This run uses the ASAP7 PDK with modified .lib files. The gates' delay, capacitance and power values were changed, so the results differ from those of the original ASAP7. The other PDK files (.lef, .gds, wire RC) are unchanged.

### config.mk
export PLATFORM = asap7
export DESIGN_NAME = cma_job_sequencer_flat
export DESIGN_NICKNAME = d
export VERILOG_FILES = /design/src/rtl/cma_seq_pkg.sv /design/src/rtl/cma_job_sequencer_if.sv /design/src/rtl/cma_seq_addr_gen.sv /design/src/rtl/cma_job_sequencer.sv /design/src/flat_wrapper.sv
export SDC_FILE = /design/constraint.sdc
export NUM_CORES = 1
export LEC_CHECK = 0
export ABC_CLOCK_PERIOD_IN_PS = 1020
export BC_NLDM_LIB_FILES = /design/modified/asap7sc7p5t_AO_RVT_FF_nldm_211120.lib /design/modified/asap7sc7p5t_INVBUF_RVT_FF_nldm_220122.lib /design/modified/asap7sc7p5t_OA_RVT_FF_nldm_211120.lib /design/modified/asap7sc7p5t_SIMPLE_RVT_FF_nldm_211120.lib /design/modified/asap7sc7p5t_SEQ_RVT_FF_nldm_220123.lib
export BUFFER_PORTS_ARGS = -buffer_cell BUFx2_ASAP7_75t_R
export CAP_MARGIN = 20
export CELL_PAD_IN_SITES_DETAIL_PLACEMENT = 1
export CELL_PAD_IN_SITES_GLOBAL_PLACEMENT = 1
export CORE_MARGIN = 2
export CORE_UTILIZATION = 48
export CORNER = BC
export CTS_BUF_LIST = BUFx16f_ASAP7_75t_R
export CTS_CLUSTER_DIAMETER = 40
export DETAILED_ROUTE_END_ITERATION = 10
export PLACE_DENSITY_LB_ADDON = 0.1
export SYNTH_ARGS = -nofsm -noshare
export SYNTH_HDL_FRONTEND = slang
export SYNTH_HIERARCHICAL = 1
export SYNTH_MINIMUM_KEEP_SIZE = 0
export SYNTH_SLANG_ARGS = --single-unit
### constraint.sdc
# times in ps, capacitances in fF
create_clock -name clk -period 1020 [get_ports clk]
set_input_delay 204 -clock clk [delete_from_list [all_inputs] [get_ports clk]]
set_output_delay 204 -clock clk [all_outputs]
set_load 0.5 [all_outputs]
### src/rtl/cma_seq_pkg.sv
`default_nettype none
// ============================================================================
// Module      : cma_seq_pkg
// Description : Shared definitions for the CMA job sequencer: default widths
//               aligned with the global CMA constants, the watchdog default,
//               and the sequencer state encoding.
// Revision    : 1.0 - initial release
// ============================================================================
package cma_seq_pkg;

  localparam int c_DATA_W = 32;     // CMA data word width
  localparam int c_ADR_W  = 16;     // CMA global address width
  localparam int c_LEN_W  = 12;     // load / readback word-count width
  localparam int c_TO_CYC = 65535;  // default watchdog limit in WAIT cycles

  typedef enum logic [2:0] {
    S_IDLE = 3'd0,
    S_LOAD = 3'd1,
    S_RUN  = 3'd2,
    S_WAIT = 3'd3,
    S_READ = 3'd4,
    S_RCAP = 3'd5,
    S_OUT  = 3'd6
  } seq_state_t;

endpackage
`default_nettype wire

### src/rtl/cma_job_sequencer_if.sv
`default_nettype none
// ============================================================================
// Module      : cma_job_sequencer_if
// Description : Host-side bundle of the job sequencer: descriptor channel
//               (cmd_*), load-word stream (wd_*) and result stream (rd_*).
//               master = host, slave = sequencer.
// Revision    : 1.0 - initial release
// ============================================================================
interface cma_job_sequencer_if #(
  parameter int DATA_W = cma_seq_pkg::c_DATA_W,
  parameter int ADR_W  = cma_seq_pkg::c_ADR_W,
  parameter int LEN_W  = cma_seq_pkg::c_LEN_W
);
  logic              cmd_valid;
  logic              cmd_ready;
  logic [ADR_W-1:0]  cmd_wbase;
  logic [LEN_W-1:0]  cmd_wlen;
  logic [ADR_W-1:0]  cmd_rbase;
  logic [LEN_W-1:0]  cmd_rlen;
  logic              cmd_bank;
  logic              wd_valid;
  logic              wd_ready;
  logic [DATA_W-1:0] wd_data;
  logic              rd_valid;
  logic              rd_ready;
  logic [DATA_W-1:0] rd_data;

  modport master (
    output cmd_valid, cmd_wbase, cmd_wlen, cmd_rbase, cmd_rlen, cmd_bank,
    output wd_valid, wd_data, rd_ready,
    input  cmd_ready, wd_ready, rd_valid, rd_data
  );

  modport slave (
    input  cmd_valid, cmd_wbase, cmd_wlen, cmd_rbase, cmd_rlen, cmd_bank,
    input  wd_valid, wd_data, rd_ready,
    output cmd_ready, wd_ready, rd_valid, rd_data
  );
endinterface
`default_nettype wire

### src/rtl/cma_seq_addr_gen.sv
`default_nettype none
// ============================================================================
// Module      : cma_seq_addr_gen
// Description : Base + index address generator with last-word compare.
//               start latches base/len and zeroes the index; step advances it.
//               addr wraps modulo 2^ADR_W; last is high while the current
//               index is the final word of the run.
// Ports       : clk, rst   - clock, async active-high reset
//               start      - latch base_in / len_in, index <= 0
//               step       - index++
//               addr, last - current address, final-word flag
// Revision    : 1.0 - initial release
// ============================================================================
module cma_seq_addr_gen
  import cma_seq_pkg::*;
#(
  parameter int ADR_W = c_ADR_W,
  parameter int LEN_W = c_LEN_W
) (
  input  wire              clk,
  input  wire              rst,
  input  wire              start,
  input  wire [ADR_W-1:0]  base_in,
  input  wire [LEN_W-1:0]  len_in,
  input  wire              step,
  output logic [ADR_W-1:0] addr,
  output logic             last
);

  logic [ADR_W-1:0] r_base;
  logic [LEN_W-1:0] r_len;
  logic [LEN_W-1:0] r_idx;

  always_ff @(posedge clk or posedge rst) begin
    if (rst) begin
      r_base <= '0;
      r_len  <= '0;
      r_idx  <= '0;
    end else if (start) begin
      r_base <= base_in;
      r_len  <= len_in;
      r_idx  <= '0;
    end else if (step) begin
      r_idx  <= r_idx + 1'b1;
    end
  end

  assign addr = r_base + ADR_W'(r_idx);
  // One extra bit so idx+1 cannot wrap when len is the maximum count.
  assign last = ({1'b0, r_idx} + 1'b1) == {1'b0, r_len};

endmodule
`default_nettype wire

### src/rtl/cma_job_sequencer.sv
`default_nettype none
// ============================================================================
// Module      : cma_job_sequencer
// Description : Sequences one CMA job at a time: stream load words into CMA
//               memory, select bank, pulse run, wait for done under a
//               watchdog, then read result words back one at a time.
// Ports       : clk, rst        - clock, async active-high reset
//               host (slave)    - descriptor / load / result streams
//               o_exwe, o_exre, o_exwd, o_exa, o_cbank, o_run - CMA port
//               i_done, i_exrd  - CMA completion level, read data
//               busy            - not idle
//               timeout_err     - sticky watchdog flag, cleared by next job
// Revision    : 1.0 - initial release
// ============================================================================
module cma_job_sequencer
  import cma_seq_pkg::*;
#(
  parameter int DATA_W = c_DATA_W,
  parameter int ADR_W  = c_ADR_W,
  parameter int LEN_W  = c_LEN_W,
  parameter int RD_LAT = 1,
  parameter int TO_CYC = c_TO_CYC
) (
  input  wire                clk,
  input  wire                rst,
  cma_job_sequencer_if.slave host,
  output logic               o_exwe,
  output logic               o_exre,
  output logic [DATA_W-1:0]  o_exwd,
  output logic [ADR_W-1:0]   o_exa,
  output logic               o_cbank,
  output logic               o_run,
  input  wire                i_done,
  input  wire  [DATA_W-1:0]  i_exrd,
  output logic               busy,
  output logic               timeout_err
);

  localparam int                c_TO_W     = $clog2(TO_CYC + 1);
  localparam logic [c_TO_W-1:0] c_TO_LAST  = c_TO_W'(TO_CYC - 1);
  localparam logic [1:0]        c_LAT_LAST = 2'(RD_LAT - 1);

  if (RD_LAT < 1 || RD_LAT > 4) begin : g_bad_rd_lat
    $error("cma_job_sequencer: RD_LAT must be 1..4");
  end

  seq_state_t        r_state, w_next;
  logic              r_cbank, r_timeout, r_rlen_nz;
  logic [c_TO_W-1:0] r_wdog;   // index of the current WAIT cycle
  logic [1:0]        r_lat;    // index of the current RCAP cycle
  logic [DATA_W-1:0] r_rd_data;

  logic              w_start, w_wstep, w_rstep, w_exwe, w_exre, w_run;
  logic              w_to_fire, w_capture, w_wlast, w_rlast;
  logic [ADR_W-1:0]  w_waddr, w_raddr;

  cma_seq_addr_gen #(.ADR_W(ADR_W), .LEN_W(LEN_W)) u_wgen (
    .clk(clk), .rst(rst), .start(w_start), .base_in(host.cmd_wbase),
    .len_in(host.cmd_wlen), .step(w_wstep), .addr(w_waddr), .last(w_wlast)
  );

  cma_seq_addr_gen #(.ADR_W(ADR_W), .LEN_W(LEN_W)) u_rgen (
    .clk(clk), .rst(rst), .start(w_start), .base_in(host.cmd_rbase),
    .len_in(host.cmd_rlen), .step(w_rstep), .addr(w_raddr), .last(w_rlast)
  );

  always_ff @(posedge clk or posedge rst) begin
    if (rst) begin
      r_state   <= S_IDLE;
      r_cbank   <= 1'b0;
      r_timeout <= 1'b0;
      r_rlen_nz <= 1'b0;
      r_wdog    <= '0;
      r_lat     <= '0;
      r_rd_data <= '0;
    end else begin
      r_state <= w_next;
      if (w_start) begin
        r_cbank   <= host.cmd_bank;
        r_timeout <= 1'b0;
        r_rlen_nz <= (host.cmd_rlen != '0);
      end
      if (w_to_fire) r_timeout <= 1'b1;
      if (r_state == S_WAIT) r_wdog <= r_wdog + 1'b1;
      else                   r_wdog <= '0;
      if (r_state == S_RCAP) r_lat <= r_lat + 1'b1;
      else                   r_lat <= '0;
      if (w_capture) r_rd_data <= i_exrd;
    end
  end

  always_comb begin
    w_next    = r_state;
    w_start   = 1'b0;
    w_wstep   = 1'b0;
    w_rstep   = 1'b0;
    w_exwe    = 1'b0;
    w_exre    = 1'b0;
    w_run     = 1'b0;
    w_to_fire = 1'b0;
    w_capture = 1'b0;
    unique case (r_state)
      S_IDLE: if (host.cmd_valid) begin
        w_start = 1'b1;
        w_next  = (host.cmd_wlen != '0) ? S_LOAD : S_RUN;
      end
      S_LOAD: if (host.wd_valid) begin
        w_exwe  = 1'b1;
        w_wstep = 1'b1;
        if (w_wlast) w_next = S_RUN;
      end
      S_RUN: begin
        w_run  = 1'b1;
        w_next = S_WAIT;
      end
      // Done wins over the watchdog on the final WAIT cycle.
      S_WAIT: if (i_done) begin
        w_next = r_rlen_nz ? S_READ : S_IDLE;
      end else if (r_wdog == c_TO_LAST) begin
        w_to_fire = 1'b1;
        w_next    = S_IDLE;
      end
      S_READ: begin
        w_exre = 1'b1;
        w_next = S_RCAP;
      end
      S_RCAP: if (r_lat == c_LAT_LAST) begin
        w_capture = 1'b1;
        w_next    = S_OUT;
      end
      S_OUT: if (host.rd_ready) begin
        w_rstep = 1'b1;
        w_next  = w_rlast ? S_IDLE : S_READ;
      end
      default: w_next = S_IDLE;
    endcase
  end

  assign o_exwe      = w_exwe;
  assign o_exre      = w_exre;
  assign o_run       = w_run;
  assign o_exwd      = w_exwe ? host.wd_data : '0;
  assign o_exa       = w_exwe ? w_waddr : (w_exre ? w_raddr : '0);
  assign o_cbank     = r_cbank;
  assign busy        = (r_state != S_IDLE);
  assign timeout_err = r_timeout;

  // Gated with rst so every output reads 0 while reset is held.
  assign host.cmd_ready = (r_state == S_IDLE) && !rst;
  assign host.wd_ready  = (r_state == S_LOAD);
  assign host.rd_valid  = (r_state == S_OUT);
  assign host.rd_data   = r_rd_data;

endmodule
`default_nettype wire

### src/flat_wrapper.sv
// flat-port wrapper written by rule: the top's interface ports become plain ports
module cma_job_sequencer_flat import cma_seq_pkg::*;
#(
  parameter int DATA_W = c_DATA_W,
  parameter int ADR_W  = c_ADR_W,
  parameter int LEN_W  = c_LEN_W,
  parameter int RD_LAT = 1,
  parameter int TO_CYC = c_TO_CYC
)
  (clk, rst, o_exwe, o_exre, o_exwd, o_exa, o_cbank, o_run, i_done, i_exrd, busy, timeout_err, host_cmd_valid, host_cmd_wbase, host_cmd_wlen, host_cmd_rbase, host_cmd_rlen, host_cmd_bank, host_wd_valid, host_wd_data, host_rd_ready, host_cmd_ready, host_wd_ready, host_rd_valid, host_rd_data);
  cma_job_sequencer_if #(.DATA_W(DATA_W), .ADR_W(ADR_W), .LEN_W(LEN_W)) host_i ();
  input  wire clk;
  input  wire rst;
  output logic o_exwe;
  output logic o_exre;
  output logic [DATA_W-1:0] o_exwd;
  output logic [ADR_W-1:0] o_exa;
  output logic o_cbank;
  output logic o_run;
  input  wire i_done;
  input  wire  [DATA_W-1:0] i_exrd;
  output logic busy;
  output logic timeout_err;
  input wire logic [$bits(host_i.cmd_valid)-1:0] host_cmd_valid;
  input wire logic [$bits(host_i.cmd_wbase)-1:0] host_cmd_wbase;
  input wire logic [$bits(host_i.cmd_wlen)-1:0] host_cmd_wlen;
  input wire logic [$bits(host_i.cmd_rbase)-1:0] host_cmd_rbase;
  input wire logic [$bits(host_i.cmd_rlen)-1:0] host_cmd_rlen;
  input wire logic [$bits(host_i.cmd_bank)-1:0] host_cmd_bank;
  input wire logic [$bits(host_i.wd_valid)-1:0] host_wd_valid;
  input wire logic [$bits(host_i.wd_data)-1:0] host_wd_data;
  input wire logic [$bits(host_i.rd_ready)-1:0] host_rd_ready;
  output wire logic [$bits(host_i.cmd_ready)-1:0] host_cmd_ready;
  output wire logic [$bits(host_i.wd_ready)-1:0] host_wd_ready;
  output wire logic [$bits(host_i.rd_valid)-1:0] host_rd_valid;
  output wire logic [$bits(host_i.rd_data)-1:0] host_rd_data;
  assign host_i.cmd_valid = host_cmd_valid;
  assign host_i.cmd_wbase = host_cmd_wbase;
  assign host_i.cmd_wlen = host_cmd_wlen;
  assign host_i.cmd_rbase = host_cmd_rbase;
  assign host_i.cmd_rlen = host_cmd_rlen;
  assign host_i.cmd_bank = host_cmd_bank;
  assign host_i.wd_valid = host_wd_valid;
  assign host_i.wd_data = host_wd_data;
  assign host_i.rd_ready = host_rd_ready;
  assign host_cmd_ready = host_i.cmd_ready;
  assign host_wd_ready = host_i.wd_ready;
  assign host_rd_valid = host_i.rd_valid;
  assign host_rd_data = host_i.rd_data;
  cma_job_sequencer #(.DATA_W(DATA_W), .ADR_W(ADR_W), .LEN_W(LEN_W), .RD_LAT(RD_LAT), .TO_CYC(TO_CYC)) u_core (.clk(clk), .rst(rst), .host(host_i), .o_exwe(o_exwe), .o_exre(o_exre), .o_exwd(o_exwd), .o_exa(o_exa), .o_cbank(o_cbank), .o_run(o_run), .i_done(i_done), .i_exrd(i_exrd), .busy(busy), .timeout_err(timeout_err));
endmodule
### asap7_excerpts/config.mk
# Excerpt of asap7/config.mk
# The design's config.mk overrides what is set with ?=.
export DONT_USE_CELLS          = *x1p*_ASAP7* *xp*_ASAP7*
export DONT_USE_CELLS          += SDF* ICG*
export PLACE_DENSITY ?= 0.60
export MIN_ROUTING_LAYER       ?= M2
export MIN_CLK_ROUTING_LAYER   ?= M4
export MAX_ROUTING_LAYER       ?= M7
### asap7_excerpts/tech.lef
# Excerpt of asap7/lef/asap7_tech_1x_201209.lef
LAYER M2
  TYPE ROUTING ;
  DIRECTION HORIZONTAL ;
  WIDTH 0.018 ;
  PITCH 0.045 0.036 ;
END M2
LAYER M3
  TYPE ROUTING ;
  DIRECTION VERTICAL ;
  PITCH 0.036 ;
  WIDTH 0.018 ;
END M3
LAYER M4
  TYPE ROUTING ;
  DIRECTION HORIZONTAL ;
  PITCH 0.048 ;
  WIDTH 0.024 ;
END M4
LAYER M5
  TYPE ROUTING ;
  DIRECTION VERTICAL ;
  PITCH 0.048 ;
  WIDTH 0.024 ;
END M5
LAYER M6
  TYPE ROUTING ;
  DIRECTION HORIZONTAL ;
  PITCH 0.064 ;
  WIDTH 0.032 ;
END M6
LAYER M7
  TYPE ROUTING ;
  DIRECTION VERTICAL ;
  PITCH 0.064 ;
  WIDTH 0.032 ;
  TYPE ROUTING ;
  DIRECTION VERTICAL ;
END M7
# Excerpt of asap7/lef/asap7sc7p5t_28_R_1x_220121a.lef
SITE asap7sc7p5t
  CLASS CORE ;
  SIZE 0.054 BY 0.270 ;
END asap7sc7p5t
### asap7_excerpts/setRC.tcl
# Excerpt of asap7/setRC.tcl
# kohm/um and fF/um, for estimates until the routed wires are extracted.
set_layer_rc -layer M2 -resistance 4.62311E-02 -capacitance 1.84542E-01
set_layer_rc -layer M3 -resistance 3.63251E-02 -capacitance 1.53955E-01
set_layer_rc -layer M4 -resistance 2.03083E-02 -capacitance 1.89434E-01
set_layer_rc -layer M5 -resistance 1.93005E-02 -capacitance 1.71593E-01
set_layer_rc -layer M6 -resistance 1.18619E-02 -capacitance 1.76146E-01
set_layer_rc -layer M7 -resistance 1.25311E-02 -capacitance 1.47030E-01
set_wire_rc -signal -resistance 3.23151E-02 -capacitance 1.73323E-01
set_wire_rc -clock -resistance 5.13971E-02 -capacitance 1.44549E-01
### asap7_excerpts/modified/cells.lib
/* modified .lib (not the original values) */
/* Excerpt of the modified library that the flow read. It holds, for a selection of cell families,
   the type with the most total area after synthesis. It also covers part of the worst setup path
   after layout. Some of that path's arcs have their delay table, with only the index points near
   the path's slews and loads. Of an arc's conditions, only those that set its delay on the path are
   kept. The other tables are samples, cut to their first index points. Units and nominal
   conditions, the same in each file, are given once. Everything else is left out. */
/* /design/modified/asap7sc7p5t_AO_RVT_FF_nldm_211120.lib (modified) */
library (asap7sc7p5t_AO_RVT_FF_nldm_211120) {
  delay_model : table_lookup;
  capacitive_load_unit (1,ff);
  leakage_power_unit : "1pW";
  time_unit : "1ps";
  voltage_unit : "1V";
  nom_voltage : 0.77;
  lu_table_template (delay_template_7x7_x1) {
    variable_1 : input_net_transition;
    variable_2 : total_output_net_capacitance;
  }
  cell (AO21x1_ASAP7_75t_R) {
    area : 0.08748;
    leakage_power () {
      value : 99.2383;
    }
    pin (Y) {
      direction : output;
      function : "(A1 * A2) + (B)";
    }
    pin (A1) {
      direction : input;
      capacitance : 0.489806;
      rise_capacitance : 0.489806;
      fall_capacitance : 0.483162;
    }
    pin (A2) {
      direction : input;
      capacitance : 0.500997;
      rise_capacitance : 0.500997;
      fall_capacitance : 0.500861;
    }
    pin (B) {
      direction : input;
      capacitance : 0.501226;
      rise_capacitance : 0.495186;
      fall_capacitance : 0.501226;
    }
  }
  cell (AO32x1_ASAP7_75t_R) {
    area : 0.11664;
    pin (Y) {
      direction : output;
      function : "(A1 * A2 * A3) + (B1 * B2)";
      timing () {
        related_pin : "A2";
        timing_sense : positive_unate;
        timing_type : combinational;
        when : "(A1 * A3 * !B1 * !B2)";
        cell_rise (delay_template_7x7_x1) {
          index_1 ("5, 10");
          index_2 ("0.72, 1.44, 2.88");
          values ( \
            "23.7193, 27.2777, 33.437", \
            "25.1444, 28.7046, 34.8607" \
          );
        }
      }
    }
    pin (A1) {
      direction : input;
      capacitance : 0.439187;
      rise_capacitance : 0.435316;
      fall_capacitance : 0.439187;
    }
    pin (A2) {
      direction : input;
      capacitance : 0.371092;
      rise_capacitance : 0.371092;
      fall_capacitance : 0.368447;
    }
    pin (A3) {
      direction : input;
      capacitance : 0.408784;
      rise_capacitance : 0.408784;
      fall_capacitance : 0.405927;
    }
    pin (B1) {
      direction : input;
      capacitance : 0.383868;
      rise_capacitance : 0.383276;
      fall_capacitance : 0.383868;
    }
    pin (B2) {
      direction : input;
      capacitance : 0.35004;
      rise_capacitance : 0.35004;
      fall_capacitance : 0.345984;
    }
  }
}
/* /design/modified/asap7sc7p5t_INVBUF_RVT_FF_nldm_220122.lib (modified) */
library (asap7sc7p5t_INVBUF_RVT_FF_nldm_211120) {
  lu_table_template (delay_template_7x7_x1) {
    variable_1 : input_net_transition;
    variable_2 : total_output_net_capacitance;
  }
  cell (BUFx2_ASAP7_75t_R) {
    area : 0.0729;
    leakage_power () {
      value : 126.119;
    }
    pin (Y) {
      direction : output;
      function : "A";
      timing () {
        related_pin : "A";
        timing_sense : positive_unate;
        timing_type : combinational;
        cell_rise (delay_template_7x7_x1) {
          index_1 ("10, 20");
          index_2 ("1.44, 2.88");
          values ( \
            "19.2625, 22.3537", \
            "22.9243, 25.9963" \
          );
        }
      }
    }
    pin (A) {
      direction : input;
      capacitance : 0.444322;
      rise_capacitance : 0.444322;
      fall_capacitance : 0.444064;
    }
  }
  cell (INVx1_ASAP7_75t_R) {
    area : 0.04374;
    leakage_power () {
      value : 37.1825;
    }
    pin (Y) {
      direction : output;
      function : "!A";
      timing () {
        related_pin : "A";
        timing_sense : negative_unate;
        timing_type : combinational;
        cell_rise (delay_template_7x7_x1) {
          index_1 ("40, 80, 160");
          index_2 ("2.88, 5.76");
          values ( \
            "33.6619, 48.0555", \
            "45.3118, 64.6892", \
            "61.3222, 87.7624" \
          );
        }
      }
    }
    pin (A) {
      direction : input;
      capacitance : 0.50595;
      rise_capacitance : 0.505922;
      fall_capacitance : 0.50595;
    }
  }
}
/* /design/modified/asap7sc7p5t_OA_RVT_FF_nldm_211120.lib (modified) */
library (asap7sc7p5t_OA_RVT_FF_nldm_211120) {
  lu_table_template (delay_template_7x7_x1) {
    variable_1 : input_net_transition;
    variable_2 : total_output_net_capacitance;
  }
  power_lut_template (power_template_7x7_x1) {
    variable_1 : input_transition_time;
    variable_2 : total_output_net_capacitance;
  }
  cell (OA21x2_ASAP7_75t_R) {
    area : 0.10206;
    leakage_power () {
      value : 247.441;
    }
    pin (Y) {
      direction : output;
      function : "(A1 * B) + (A2 * B)";
      internal_power () {
        related_pin : "B";
        when : "(!A1 * A2)";
        rise_power (power_template_7x7_x1) {
          index_1 ("5, 10, 20");
          index_2 ("1.44, 2.88, 5.76");
          values ( \
            "0.2211, 0.231332, 0.242734", \
            "0.215092, 0.224645, 0.236653", \
            "0.210249, 0.217085, 0.221296" \
          );
        }
      }
    }
    pin (A1) {
      direction : input;
      capacitance : 0.643091;
      rise_capacitance : 0.634525;
      fall_capacitance : 0.643091;
    }
    pin (A2) {
      direction : input;
      capacitance : 0.67443;
      rise_capacitance : 0.67443;
      fall_capacitance : 0.674358;
    }
    pin (B) {
      direction : input;
      capacitance : 0.661774;
      rise_capacitance : 0.661774;
      fall_capacitance : 0.654422;
    }
  }
  cell (OA31x2_ASAP7_75t_R) {
    area : 0.2187;
    pin (Y) {
      direction : output;
      function : "(A1 * B1) + (A2 * B1) + (A3 * B1)";
      timing () {
        related_pin : "A2";
        timing_sense : positive_unate;
        timing_type : combinational;
        cell_fall (delay_template_7x7_x1) {
          index_1 ("10, 20, 40");
          index_2 ("1.44, 2.88");
          values ( \
            "26.878, 30.6353", \
            "30.0518, 33.8267", \
            "34.7624, 38.68" \
          );
        }
      }
    }
    pin (A1) {
      direction : input;
      capacitance : 1.01593;
      rise_capacitance : 0.99708;
      fall_capacitance : 1.01593;
    }
    pin (A2) {
      direction : input;
      capacitance : 1.02041;
      rise_capacitance : 1.00386;
      fall_capacitance : 1.02041;
    }
    pin (A3) {
      direction : input;
      capacitance : 1.20504;
      rise_capacitance : 1.20504;
      fall_capacitance : 1.20338;
    }
    pin (B1) {
      direction : input;
      capacitance : 0.578411;
      rise_capacitance : 0.578411;
      fall_capacitance : 0.570586;
    }
  }
}
/* /design/modified/asap7sc7p5t_SIMPLE_RVT_FF_nldm_211120.lib (modified) */
library (asap7sc7p5t_SIMPLE_RVT_FF_nldm_250407) {
  lu_table_template (delay_template_7x7) {
    variable_1 : input_net_transition;
    variable_2 : total_output_net_capacitance;
  }
  power_lut_template (power_template_7x7) {
    variable_1 : input_transition_time;
    variable_2 : total_output_net_capacitance;
  }
  cell (AND3x1_ASAP7_75t_R) {
    area : 0.08748;
    cell_leakage_power : 77.3788;
    leakage_power () {
      value : 77.3788;
    }
    pin (Y) {
      direction : output;
      function : "(A * B * C)";
      timing () {
        related_pin : "A";
        timing_sense : positive_unate;
        timing_type : combinational;
        cell_rise (delay_template_7x7) {
          index_1 ("5, 10, 20");
          index_2 ("0.72, 1.44");
          values ( \
            "17.7982, 20.6908", \
            "19.2171, 22.0937", \
            "22.0297, 24.9214" \
          );
        }
      }
    }
    pin (A) {
      direction : input;
      capacitance : 0.685988;
      rise_capacitance : 0.685043;
      fall_capacitance : 0.685988;
    }
    pin (B) {
      direction : input;
      capacitance : 0.643069;
      rise_capacitance : 0.643069;
      fall_capacitance : 0.63134;
    }
    pin (C) {
      direction : input;
      capacitance : 0.677688;
      rise_capacitance : 0.677688;
      fall_capacitance : 0.665152;
    }
  }
  cell (MAJx2_ASAP7_75t_R) {
    area : 0.13122;
    cell_leakage_power : 203.87;
    leakage_power () {
      value : 203.87;
    }
    pin (Y) {
      direction : output;
      function : "(A * B) + (A * C) + (B * C)";
      timing () {
        related_pin : "C";
        timing_sense : positive_unate;
        timing_type : combinational;
        when : "(!A * B)";
        cell_fall (delay_template_7x7) {
          index_1 ("40, 80");
          index_2 ("1.44, 2.88");
          values ( \
            "41.367, 45.3266", \
            "49.994, 54.176" \
          );
        }
      }
    }
    pin (A) {
      direction : input;
      capacitance : 0.673291;
      rise_capacitance : 0.673291;
      fall_capacitance : 0.672979;
    }
    pin (B) {
      direction : input;
      capacitance : 1.27571;
      rise_capacitance : 1.26444;
      fall_capacitance : 1.27571;
    }
    pin (C) {
      direction : input;
      capacitance : 1.0986;
      rise_capacitance : 1.096;
      fall_capacitance : 1.0986;
    }
  }
  cell (NAND2x1_ASAP7_75t_R) {
    area : 0.08748;
    cell_leakage_power : 89.0878;
    leakage_power () {
      value : 89.0878;
    }
    pin (Y) {
      direction : output;
      function : "(!A) + (!B)";
      timing () {
        related_pin : "A";
        timing_sense : negative_unate;
        timing_type : combinational;
        cell_rise (delay_template_7x7) {
          index_1 ("5, 10, 20");
          index_2 ("0.72, 1.44");
          values ( \
            "13.416, 16.88", \
            "16.2516, 19.7362", \
            "21.2691, 25.4153" \
          );
        }
      }
    }
    pin (A) {
      direction : input;
      capacitance : 0.841604;
      rise_capacitance : 0.841604;
      fall_capacitance : 0.815342;
    }
    pin (B) {
      direction : input;
      capacitance : 0.842829;
      rise_capacitance : 0.841573;
      fall_capacitance : 0.842829;
    }
  }
  cell (NOR2x1_ASAP7_75t_R) {
    area : 0.08748;
    cell_leakage_power : 53.2126;
    leakage_power () {
      value : 53.2126;
    }
    pin (Y) {
      direction : output;
      function : "(!A * !B)";
      timing () {
        related_pin : "A";
        timing_sense : negative_unate;
        timing_type : combinational;
        cell_rise (delay_template_7x7) {
          index_1 ("5, 10, 20");
          index_2 ("0.72, 1.44");
          values ( \
            "8.78647, 11.2328", \
            "10.3647, 12.8891", \
            "12.398, 15.4077" \
          );
        }
      }
    }
    pin (A) {
      direction : input;
      capacitance : 0.806186;
      rise_capacitance : 0.779035;
      fall_capacitance : 0.806186;
    }
    pin (B) {
      direction : input;
      capacitance : 0.817101;
      rise_capacitance : 0.817101;
      fall_capacitance : 0.81565;
    }
  }
  cell (OR3x1_ASAP7_75t_R) {
    area : 0.08748;
    cell_leakage_power : 162.359;
    leakage_power () {
      value : 162.359;
    }
    pin (Y) {
      direction : output;
      function : "(A) + (B) + (C)";
      timing () {
        related_pin : "A";
        timing_sense : positive_unate;
        timing_type : combinational;
        cell_rise (delay_template_7x7) {
          index_1 ("5, 10");
          index_2 ("0.72, 1.44, 2.88");
          values ( \
            "13.78, 16.6512, 22.0328", \
            "15.7212, 18.5961, 23.988" \
          );
        }
      }
    }
    pin (A) {
      direction : input;
      capacitance : 0.542567;
      rise_capacitance : 0.542567;
      fall_capacitance : 0.541548;
    }
    pin (B) {
      direction : input;
      capacitance : 0.508945;
      rise_capacitance : 0.499212;
      fall_capacitance : 0.508945;
    }
    pin (C) {
      direction : input;
      capacitance : 0.536402;
      rise_capacitance : 0.525525;
      fall_capacitance : 0.536402;
    }
  }
  cell (TIEHIx1_ASAP7_75t_R) {
    area : 0.04374;
    cell_leakage_power : 2.04969;
    leakage_power () {
      value : 2.04969;
    }
    pin (H) {
      direction : output;
      function : "1";
    }
  }
  cell (XNOR2x2_ASAP7_75t_R) {
    area : 0.16038;
    cell_leakage_power : 270.139;
    leakage_power () {
      value : 270.139;
    }
    pin (Y) {
      direction : output;
      function : "(A * B) + (!A * !B)";
      internal_power () {
        related_pin : "B";
        rise_power (power_template_7x7) {
          index_1 ("5, 10");
          index_2 ("1.44, 2.88");
          values ( \
            "1.05063, 1.06721", \
            "1.0406, 1.05618" \
          );
        }
      }
    }
    pin (A) {
      direction : input;
      capacitance : 1.13635;
      rise_capacitance : 1.12962;
      fall_capacitance : 1.13635;
    }
    pin (B) {
      direction : input;
      capacitance : 1.06506;
      rise_capacitance : 1.06506;
      fall_capacitance : 0.964128;
    }
  }
  cell (XOR2x2_ASAP7_75t_R) {
    area : 0.16038;
    pin (Y) {
      direction : output;
      function : "(A * !B) + (!A * B)";
      timing () {
        related_pin : "B";
        timing_sense : non_unate;
        timing_type : combinational;
        cell_rise (delay_template_7x7) {
          index_1 ("10, 20");
          index_2 ("1.44, 2.88, 5.76");
          values ( \
            "38.0881, 42.0267, 48.7304", \
            "42.5284, 46.4635, 53.1706" \
          );
        }
      }
    }
    pin (A) {
      direction : input;
      capacitance : 1.04562;
      rise_capacitance : 0.964655;
      fall_capacitance : 1.04562;
    }
    pin (B) {
      direction : input;
      capacitance : 1.13583;
      rise_capacitance : 1.13583;
      fall_capacitance : 1.12896;
    }
  }
}
/* /design/modified/asap7sc7p5t_SEQ_RVT_FF_nldm_220123.lib (modified) */
library (asap7sc7p5t_SEQ_RVT_FF_nldm_220123) {
  lu_table_template (delay_template_7x7) {
    variable_1 : input_net_transition;
    variable_2 : total_output_net_capacitance;
  }
  power_lut_template (passive_power_template_7x1) {
    variable_1 : input_transition_time;
  }
  cell (DFFASRHQNx1_ASAP7_75t_R) {
    area : 0.37908;
    leakage_power () {
      value : 324.141;
    }
    pin (QN) {
      direction : output;
      function : "IQN";
      timing () {
        related_pin : "CLK";
        timing_sense : non_unate;
        timing_type : rising_edge;
        cell_fall (delay_template_7x7) {
          index_1 ("5, 10, 20, 40");
          index_2 ("2.88, 5.76, 11.52");
          values ( \
            "58.4457, 70.4874, 89.9071", \
            "60.3681, 72.4061, 91.8251", \
            "63.8739, 75.9125, 95.3281", \
            "69.0459, 81.0943, 100.522" \
          );
        }
      }
    }
    pin (CLK) {
      direction : input;
      capacitance : 0.457868;
      rise_capacitance : 0.457868;
      fall_capacitance : 0.457692;
      internal_power () {
        when : "(!D * !RESETN * !SETN * !QN)";
        rise_power (passive_power_template_7x1) {
          index_1 ("5, 10, 20");
          values ( \
            "0.32112, 0.316474, 0.311973" \
          );
        }
      }
    }
    pin (D) {
      direction : input;
      capacitance : 0.56732;
      rise_capacitance : 0.56732;
      fall_capacitance : 0.564665;
    }
    pin (RESETN) {
      direction : input;
      capacitance : 0.730647;
      rise_capacitance : 0.730647;
      fall_capacitance : 0.728276;
    }
    pin (SETN) {
      direction : input;
      capacitance : 1.05966;
      rise_capacitance : 1.05752;
      fall_capacitance : 1.05966;
    }
    ff (IQN,IQNN) {
      clear : "!SETN";
      clocked_on : "CLK";
      next_state : "!D";
      preset : "!RESETN";
    }
  }
}
(results with the modified .lib)
# == Yosys cells after proc, flatten, opt, wreduce, memory -nomap -nowiden ==
# Index checks and enable logic that the tools add are counted.
# totals
ff_bits,136
in_bits,127
out_inout_bits,89
wordCells,82
# op_classes
n_addsub,8
n_eq_ne,15
muxes,35
reduce_logical,11
# op_table
cell,n
12-bit 2-to-1 mux,4
16-bit 2-to-1 mux,3
16-bit by 12-bit adder with 16-bit output,2
32-bit 2-to-1 mux,1
3-bit 2-to-1 mux,9
"12-bit by 1-bit adder with 13-bit output, second input constant",2
13-bit by 12-bit equality test with 1-bit output,2
"12-bit by 1-bit adder with 12-bit output, second input constant",2
12-bit nonzero test,2
3-bit case mux with 7 select lines,1
"16-bit by 1-bit adder with 16-bit output, second input constant",1
"16-bit equality test, second input constant",1
1-bit 2-to-1 mux,15
"3-bit equality test, second input constant",3
"2-bit inequality test, second input constant",4
"3-bit by 2-bit equality test with 1-bit output, second input constant",2
6-bit AND reduction,1
2-bit nonzero test,3
2-bit 2-to-1 mux,2
"3-bit by 1-bit equality test with 1-bit output, second input constant",1
3-bit logical NOT,1
"3-bit inequality test, second input constant",1
3-bit nonzero test,1
"2-bit by 1-bit adder with 2-bit output, second input constant",1
other kinds (4),4

# == Depth between registers and ports, before layout ==
# logic_depth
ltp_word,5
ltp_mapped,13
ltp_nobuf,10

# == By module ==
# Netlist, hierarchy kept.
# modules_own_cells
mod,n_inst,cells_each,area_each_um2,seq_area_each_um2
cma_seq_addr_gen,2,304,43.609,15.163
cma_job_sequencer,1,352,46.860,21.228

# == Least setup slack after synthesis ==
# OpenSTA, ideal clock, no wires.
# synth_timing
path_type,input -> output
startpoint,input port rst
endpoint,output port host_cmd_ready
arrival_time_ps,419.8
t_required_ps,816.0
slack_ps,396.2
path_stages,2
path_buffers,0
path_cell_list,INVx1 AND2x2
# synth_via
elab_chain_len,2
# synth_lines
element,line_no,source
from (decl),flat_wrapper.sv:13,input wire rst;
1-bit logical NOT (no source line),n/a,
1-bit logical AND,cma_job_sequencer.sv:149,assign host.cmd_ready = (r_state == S_IDLE) && !rst;
to (decl),flat_wrapper.sv:33,output wire logic [$bits(host_i.cmd_ready)-1:0] host_cmd_ready;
# No other way between the ends.

# == Worst setup path after layout ==
# layout_timing
startpoint,register u_core.u_wgen.r_idx[1]
endpoint,output port o_exa[10]
# layout_via
elab_chain_len,2
# layout_lines
element,line_no,source
from (decl),cma_seq_addr_gen.sv:32,logic [LEN_W-1:0] r_idx;
from (signal assigned),cma_seq_addr_gen.sv:44,r_idx <= r_idx + 1'b1;
16-bit by 12-bit adder with 16-bit output,cma_seq_addr_gen.sv:48,assign addr = r_base + ADR_W'(r_idx);
named net u_core.w_waddr[10],cma_job_sequencer.sv:55,"logic [ADR_W-1:0] w_waddr, w_raddr;"
16-bit 2-to-1 mux,cma_job_sequencer.sv:143,assign o_exa = w_exwe ? w_waddr : (w_exre ? w_raddr : '0);
to (decl),flat_wrapper.sv:17,output logic [ADR_W-1:0] o_exa;
# The timed path passes the listed nets, and every way through them passes these cells.

# == Use of the excerpt's cells after synthesis ==
# synth_cell_usage
lib_cell,n,area_um2
DFFASRHQNx1,136,51.555
OA21x2,112,11.431
XNOR2x2,50,8.019
XOR2x2,43,6.896
NAND2x1,73,6.386
BUFx2,77,5.613
AND3x1,62,5.424
AO21x1,47,4.112
INVx1,79,3.455
OR3x1,36,3.149
AO32x1,22,2.566
MAJx2,16,2.100
OA31x2,5,1.094
NOR2x1,9,0.787
TIEHIx1,3,0.131
other types (25),190,21.360
total,960,134.078

# == Cell delays on the worst setup path of the routed design ==
# Extracted parasitics: loads include the wires, and delays are computed at the effective capacitance, not at the whole load.
# layout_launch
path_type,register -> output
launch_clock_arrival_ps,57.8
# layout_path_arcs
lib_cell,pins,edges,input_wire_delay_ps,in_slew_ps,fanout,output_load_fF,arc_delay_ps,t_out_ps
DFFASRHQNx1,CLK->QN,rise->fall,0.0,11.6,9,6.00,73.6,131.4
INVx1,A->Y,fall->rise,0.1,53.4,4,4.41,45.9,177.5
FAx1,B->CON,rise->fall,0.3,61.5,2,2.40,50.7,228.6
MAJx2,C->Y,fall->fall,0.2,62.7,2,2.45,49.0,277.8
OA221x2,B2->Y,fall->fall,0.3,19.6,3,2.70,43.7,321.8
OA31x2,A2->Y,fall->fall,0.4,21.8,2,2.00,31.9,354.1
OA31x2,A2->Y,fall->fall,0.1,18.2,2,1.85,30.5,384.7
OA21x2,A1->Y,fall->fall,0.1,16.3,1,1.19,28.3,413.1
XOR2x2,B->Y,fall->rise,0.1,11.1,1,0.47,35.9,449.2
AO32x1,A2->Y,rise->rise,0.0,9.4,1,0.63,24.5,473.7
BUFx2,A->Y,rise->rise,0.1,16.3,1,1.10,20.8,494.6
# layout_path_end
arrival_time_ps,494.7
t_required_ps,816.0
slack_ps,321.3

(results with the modified .lib)
==> run_results.csv <==
group,metric,value,unit
synthesis,ys_warn_count,35,
clock_network,htreeDepth,4,
clock_network,numCtsBuffers,17,
floorplan,start_util,48.9,%
timing,skew,4.64,ps
final_layout,layout_commonest_cell,"BUFx2",
route,routed_wl,3150,µm
place,dp.cells,1341,
floorplan,die_w,20.7,µm
route,first_pass_iters,4,
worst_setup_path,cpPeakStageDelay,74,ps
route,routedWlPerCell,2.29,µm
timing,setup_tns,0,ps
synthesis,syn_area,134,µm²
synthesis,synth.distinct_cells,40,
synthesis,syn_area_per_cell,0.140,µm²
synthesis,async_flop_share,100,%
clock_network,cts_hold_buf,0,
final_layout,layout.cells.non_filler,1373,
grt,grtUsageTotal,8.73,%
status,status,"complete, no violations",
clock_network,postCtsSetupRepairBufs,0,
route,drc,0,
timing,fmax,1430,MHz
clock_network,clk_pin_slew,12,ps
timing,hold_viol_final,0,
clock_network,clk_latency,59,ps
final_layout,drive_above_1_share,45.2,%
worst_setup_path,path_cells,"INVx1 > FAx1 > MAJx2 > OA221x2 > OA31x2 > OA31x2 > OA21x2 > XOR2x2 > AO32x1 > BUFx2",
worst_setup_path,cp_data_required_time,816,ps
place,dp_hpwl,2440,µm
final_layout,num-fill-cells,1976,
synthesis,synthFlopType,"DFFASRHQNx1",
worst_setup_path,crit_fanout,9,
final_layout,antenna_cells,0,
place,io_buffers,215,
route,routed_via_density,7.04,
grt,grt_remaining_overflow,0,
final_layout,final_cell_mix,"BUFx2, DFFASRHQNx1, TIEHIx1",
final_layout,syn_to_final_growth,18.4,%
worst_setup_path,crit_type,"register to primary output",
grt,grt_pass1_wl,4880,µm
pwr,p_leak,145,nW
clock_network,cts_tree,"done",
worst_setup_path,worst_r2r_path_depth,10,
pwr,power.density,7570,nW/µm²
timing,final.period_utilization,68.5,%
worst_setup_path,arrival,495,ps
worst_hold_path,hold_path.class,"register to register",
route,ant_nets,0,
timing,drv_slew,0,
place,gp_congestion,0.542,
worst_hold_path,worst_hold_path.num_cells,1,
clock_network,cts_sinks,136,
route,drtIter0Drc,285,
timing,rsz0062_at_grt,"no",
final_layout,fin_nets,1367,
floorplan,die-height,20.7,µm
floorplan,coreArea,274,µm²
synthesis,yosysSeqAreaShare,38.5,%
clock_network,cts_root_buf,"BUFx16f",
synthesis,synthCells,960,
synthesis,synth.ff_latch_count,136,
worst_setup_path,worstSetupStartpointType,"register",
timing,worstMarginPinSlew,257,ps
pwr,peakVddDrop,2.73,mV
clock_network,cts_buffer_depth,2,
worst_setup_path,cp_slowest_cell,"DFFASRHQNx1",
flow_run,maxCapViolCount,0,
timing,finalSetupViolations,0,
floorplan,dieArea,429,µm²
grt,grt_pass1_vias,9008,
timing,max-slew-margin-rel,19.8,%
grt,grt_max_degree,58,
worst_setup_path,path_common_cell,"OA31x2",
clock_network,cts_resized,0,
route,vias,9664,
worst_setup_path,end_kind,"primary output",
floorplan,num_rows,61,
floorplan,io_pins,216,
timing,period_minus_slack,699,ps
[per-stage QoR]
stage	total power, mW	instance area, µm²	util [%]	hold WS, ps	worst slack (ps)
2_1_floorplan	0.833	140	-	48.9	396
3_3_place_gp	0.920	152	55.4	50.7	390
3_5_place_dp	0.927	152	55.4	51.0	385
4_1_cts	1.21	159	58.0	51.6	319
5_1_grt	1.25	159	58.0	52.3	305
6_report	1.20	159	58.0	51.7	321
[cell usage after synthesis, drive strengths merged (3+ instances only)]
library cell    n  area [µm²]
NAND2          73        6.39
TIEHI           3       0.131
AO22            3       0.394
INV            81        3.57
AND3           62        5.42
AOI21           5       0.583
MAJ            16        2.10
OR5             6       0.700
AO21           47        4.11
AO32           22        2.57
XOR2           45        7.25
AND2           33        3.00
OA21          112        11.4
BUF            95        7.83
OA22            4       0.583
XNOR2          50        8.02
OA211          11        1.28
NOR3            3       0.481
OA31            5        1.09
OAI21          33        3.85
OR3            40        3.62
DFFASRHQN     136        51.6
OR2            24        2.10
AND5            8       0.933
AND4            9       0.948
NOR2            9       0.787
OR4            16        1.63
[cell type report]
type | instances | area, µm² | area share [%]
clock buffer | 17 | 5.45 | 3.43
clock inverter | 15 | 1.44 | 0.909
inverter | 81 | 3.62 | 2.28
timing repair buffer | 221 | 16.2 | 10.2
tie | 136 | 5.95 | 3.75
tap | 122 | 3.56 | 2.24
multi-input combinational | 645 | 71.0 | 44.7
sequential | 136 | 51.6 | 32.5
[layer usage]
layer / vias up / wire, µm / GRT usage (%)
M7: - / 0 / 0
M2: 5359 / 1180 / 19.3
M3: 535 / 1400 / 15.9
M5: 2 / 100 / 2.32
M1: 3669 / - / -
M6: 2 / 0 / 0
M4: 97 / 477 / 5.78
[worst paths after layout]
kind	from	to	slack, ps
worst max-delay path	u_core/u_wgen/r_idx[1]$_DFFE_PP0P_	o_exa[10]	321
worst min-delay path	u_core/timeout_err$_DFFE_PP0P_	u_core/timeout_err$_DFFE_PP0P_	52
worst min register to register	u_core/timeout_err$_DFFE_PP0P_	u_core/timeout_err$_DFFE_PP0P_	52
min in group asynchronous	rst	u_core/u_wgen/r_base[0]$_DFFE_PP0P_	182
max in group asynchronous	rst	u_core/r_wdog[5]$_DFF_PP0_	762
worst max register to register	u_core/u_wgen/r_idx[2]$_DFFE_PP0P_	u_core/r_state[0]$_DFFE_PP0P_	521
[flip-flops by register name, indices dropped and copies added (netlist names)]
register and flops:
u_core/host.rd_data 32, u_core/r_wdog 16, u_core/u_rgen/r_base 16, u_core/u_wgen/r_base 16
u_core/u_rgen/r_idx 12, u_core/u_rgen/r_len 12, u_core/u_wgen/r_idx 12, u_core/u_wgen/r_len 12
u_core/r_state 3, u_core/r_lat 2, u_core/o_cbank 1, u_core/r_rlen_nz 1
u_core/timeout_err 1
[critical path: cells and delay by family (launching register included)]
kind | cells | cell delay (ps)
compound gates | 5 | 159
fa+ha+maj | 2 | 100
flops | 1 | 74
buf+inv | 2 | 67
xor+xnor | 1 | 36
[power by group]
part	switching (mW)	internal (mW)	leakage (nW)
clock	0.0890	0.193	9.06
combinational	0.232	0.336	109
sequential	0.0766	0.276	26.7
[cells by family after synthesis]
kind of cell	Yosys count	share of synthesized area, %
compound gates	249	20.3
flops	136	38.5
simple gates	283	19.4
buf+inv	176	8.50
fa+ha+maj	18	1.87
other cells	3	0.0979
xor+xnor	95	11.4
No activity file was read; power rests on OpenSTA's default activity.
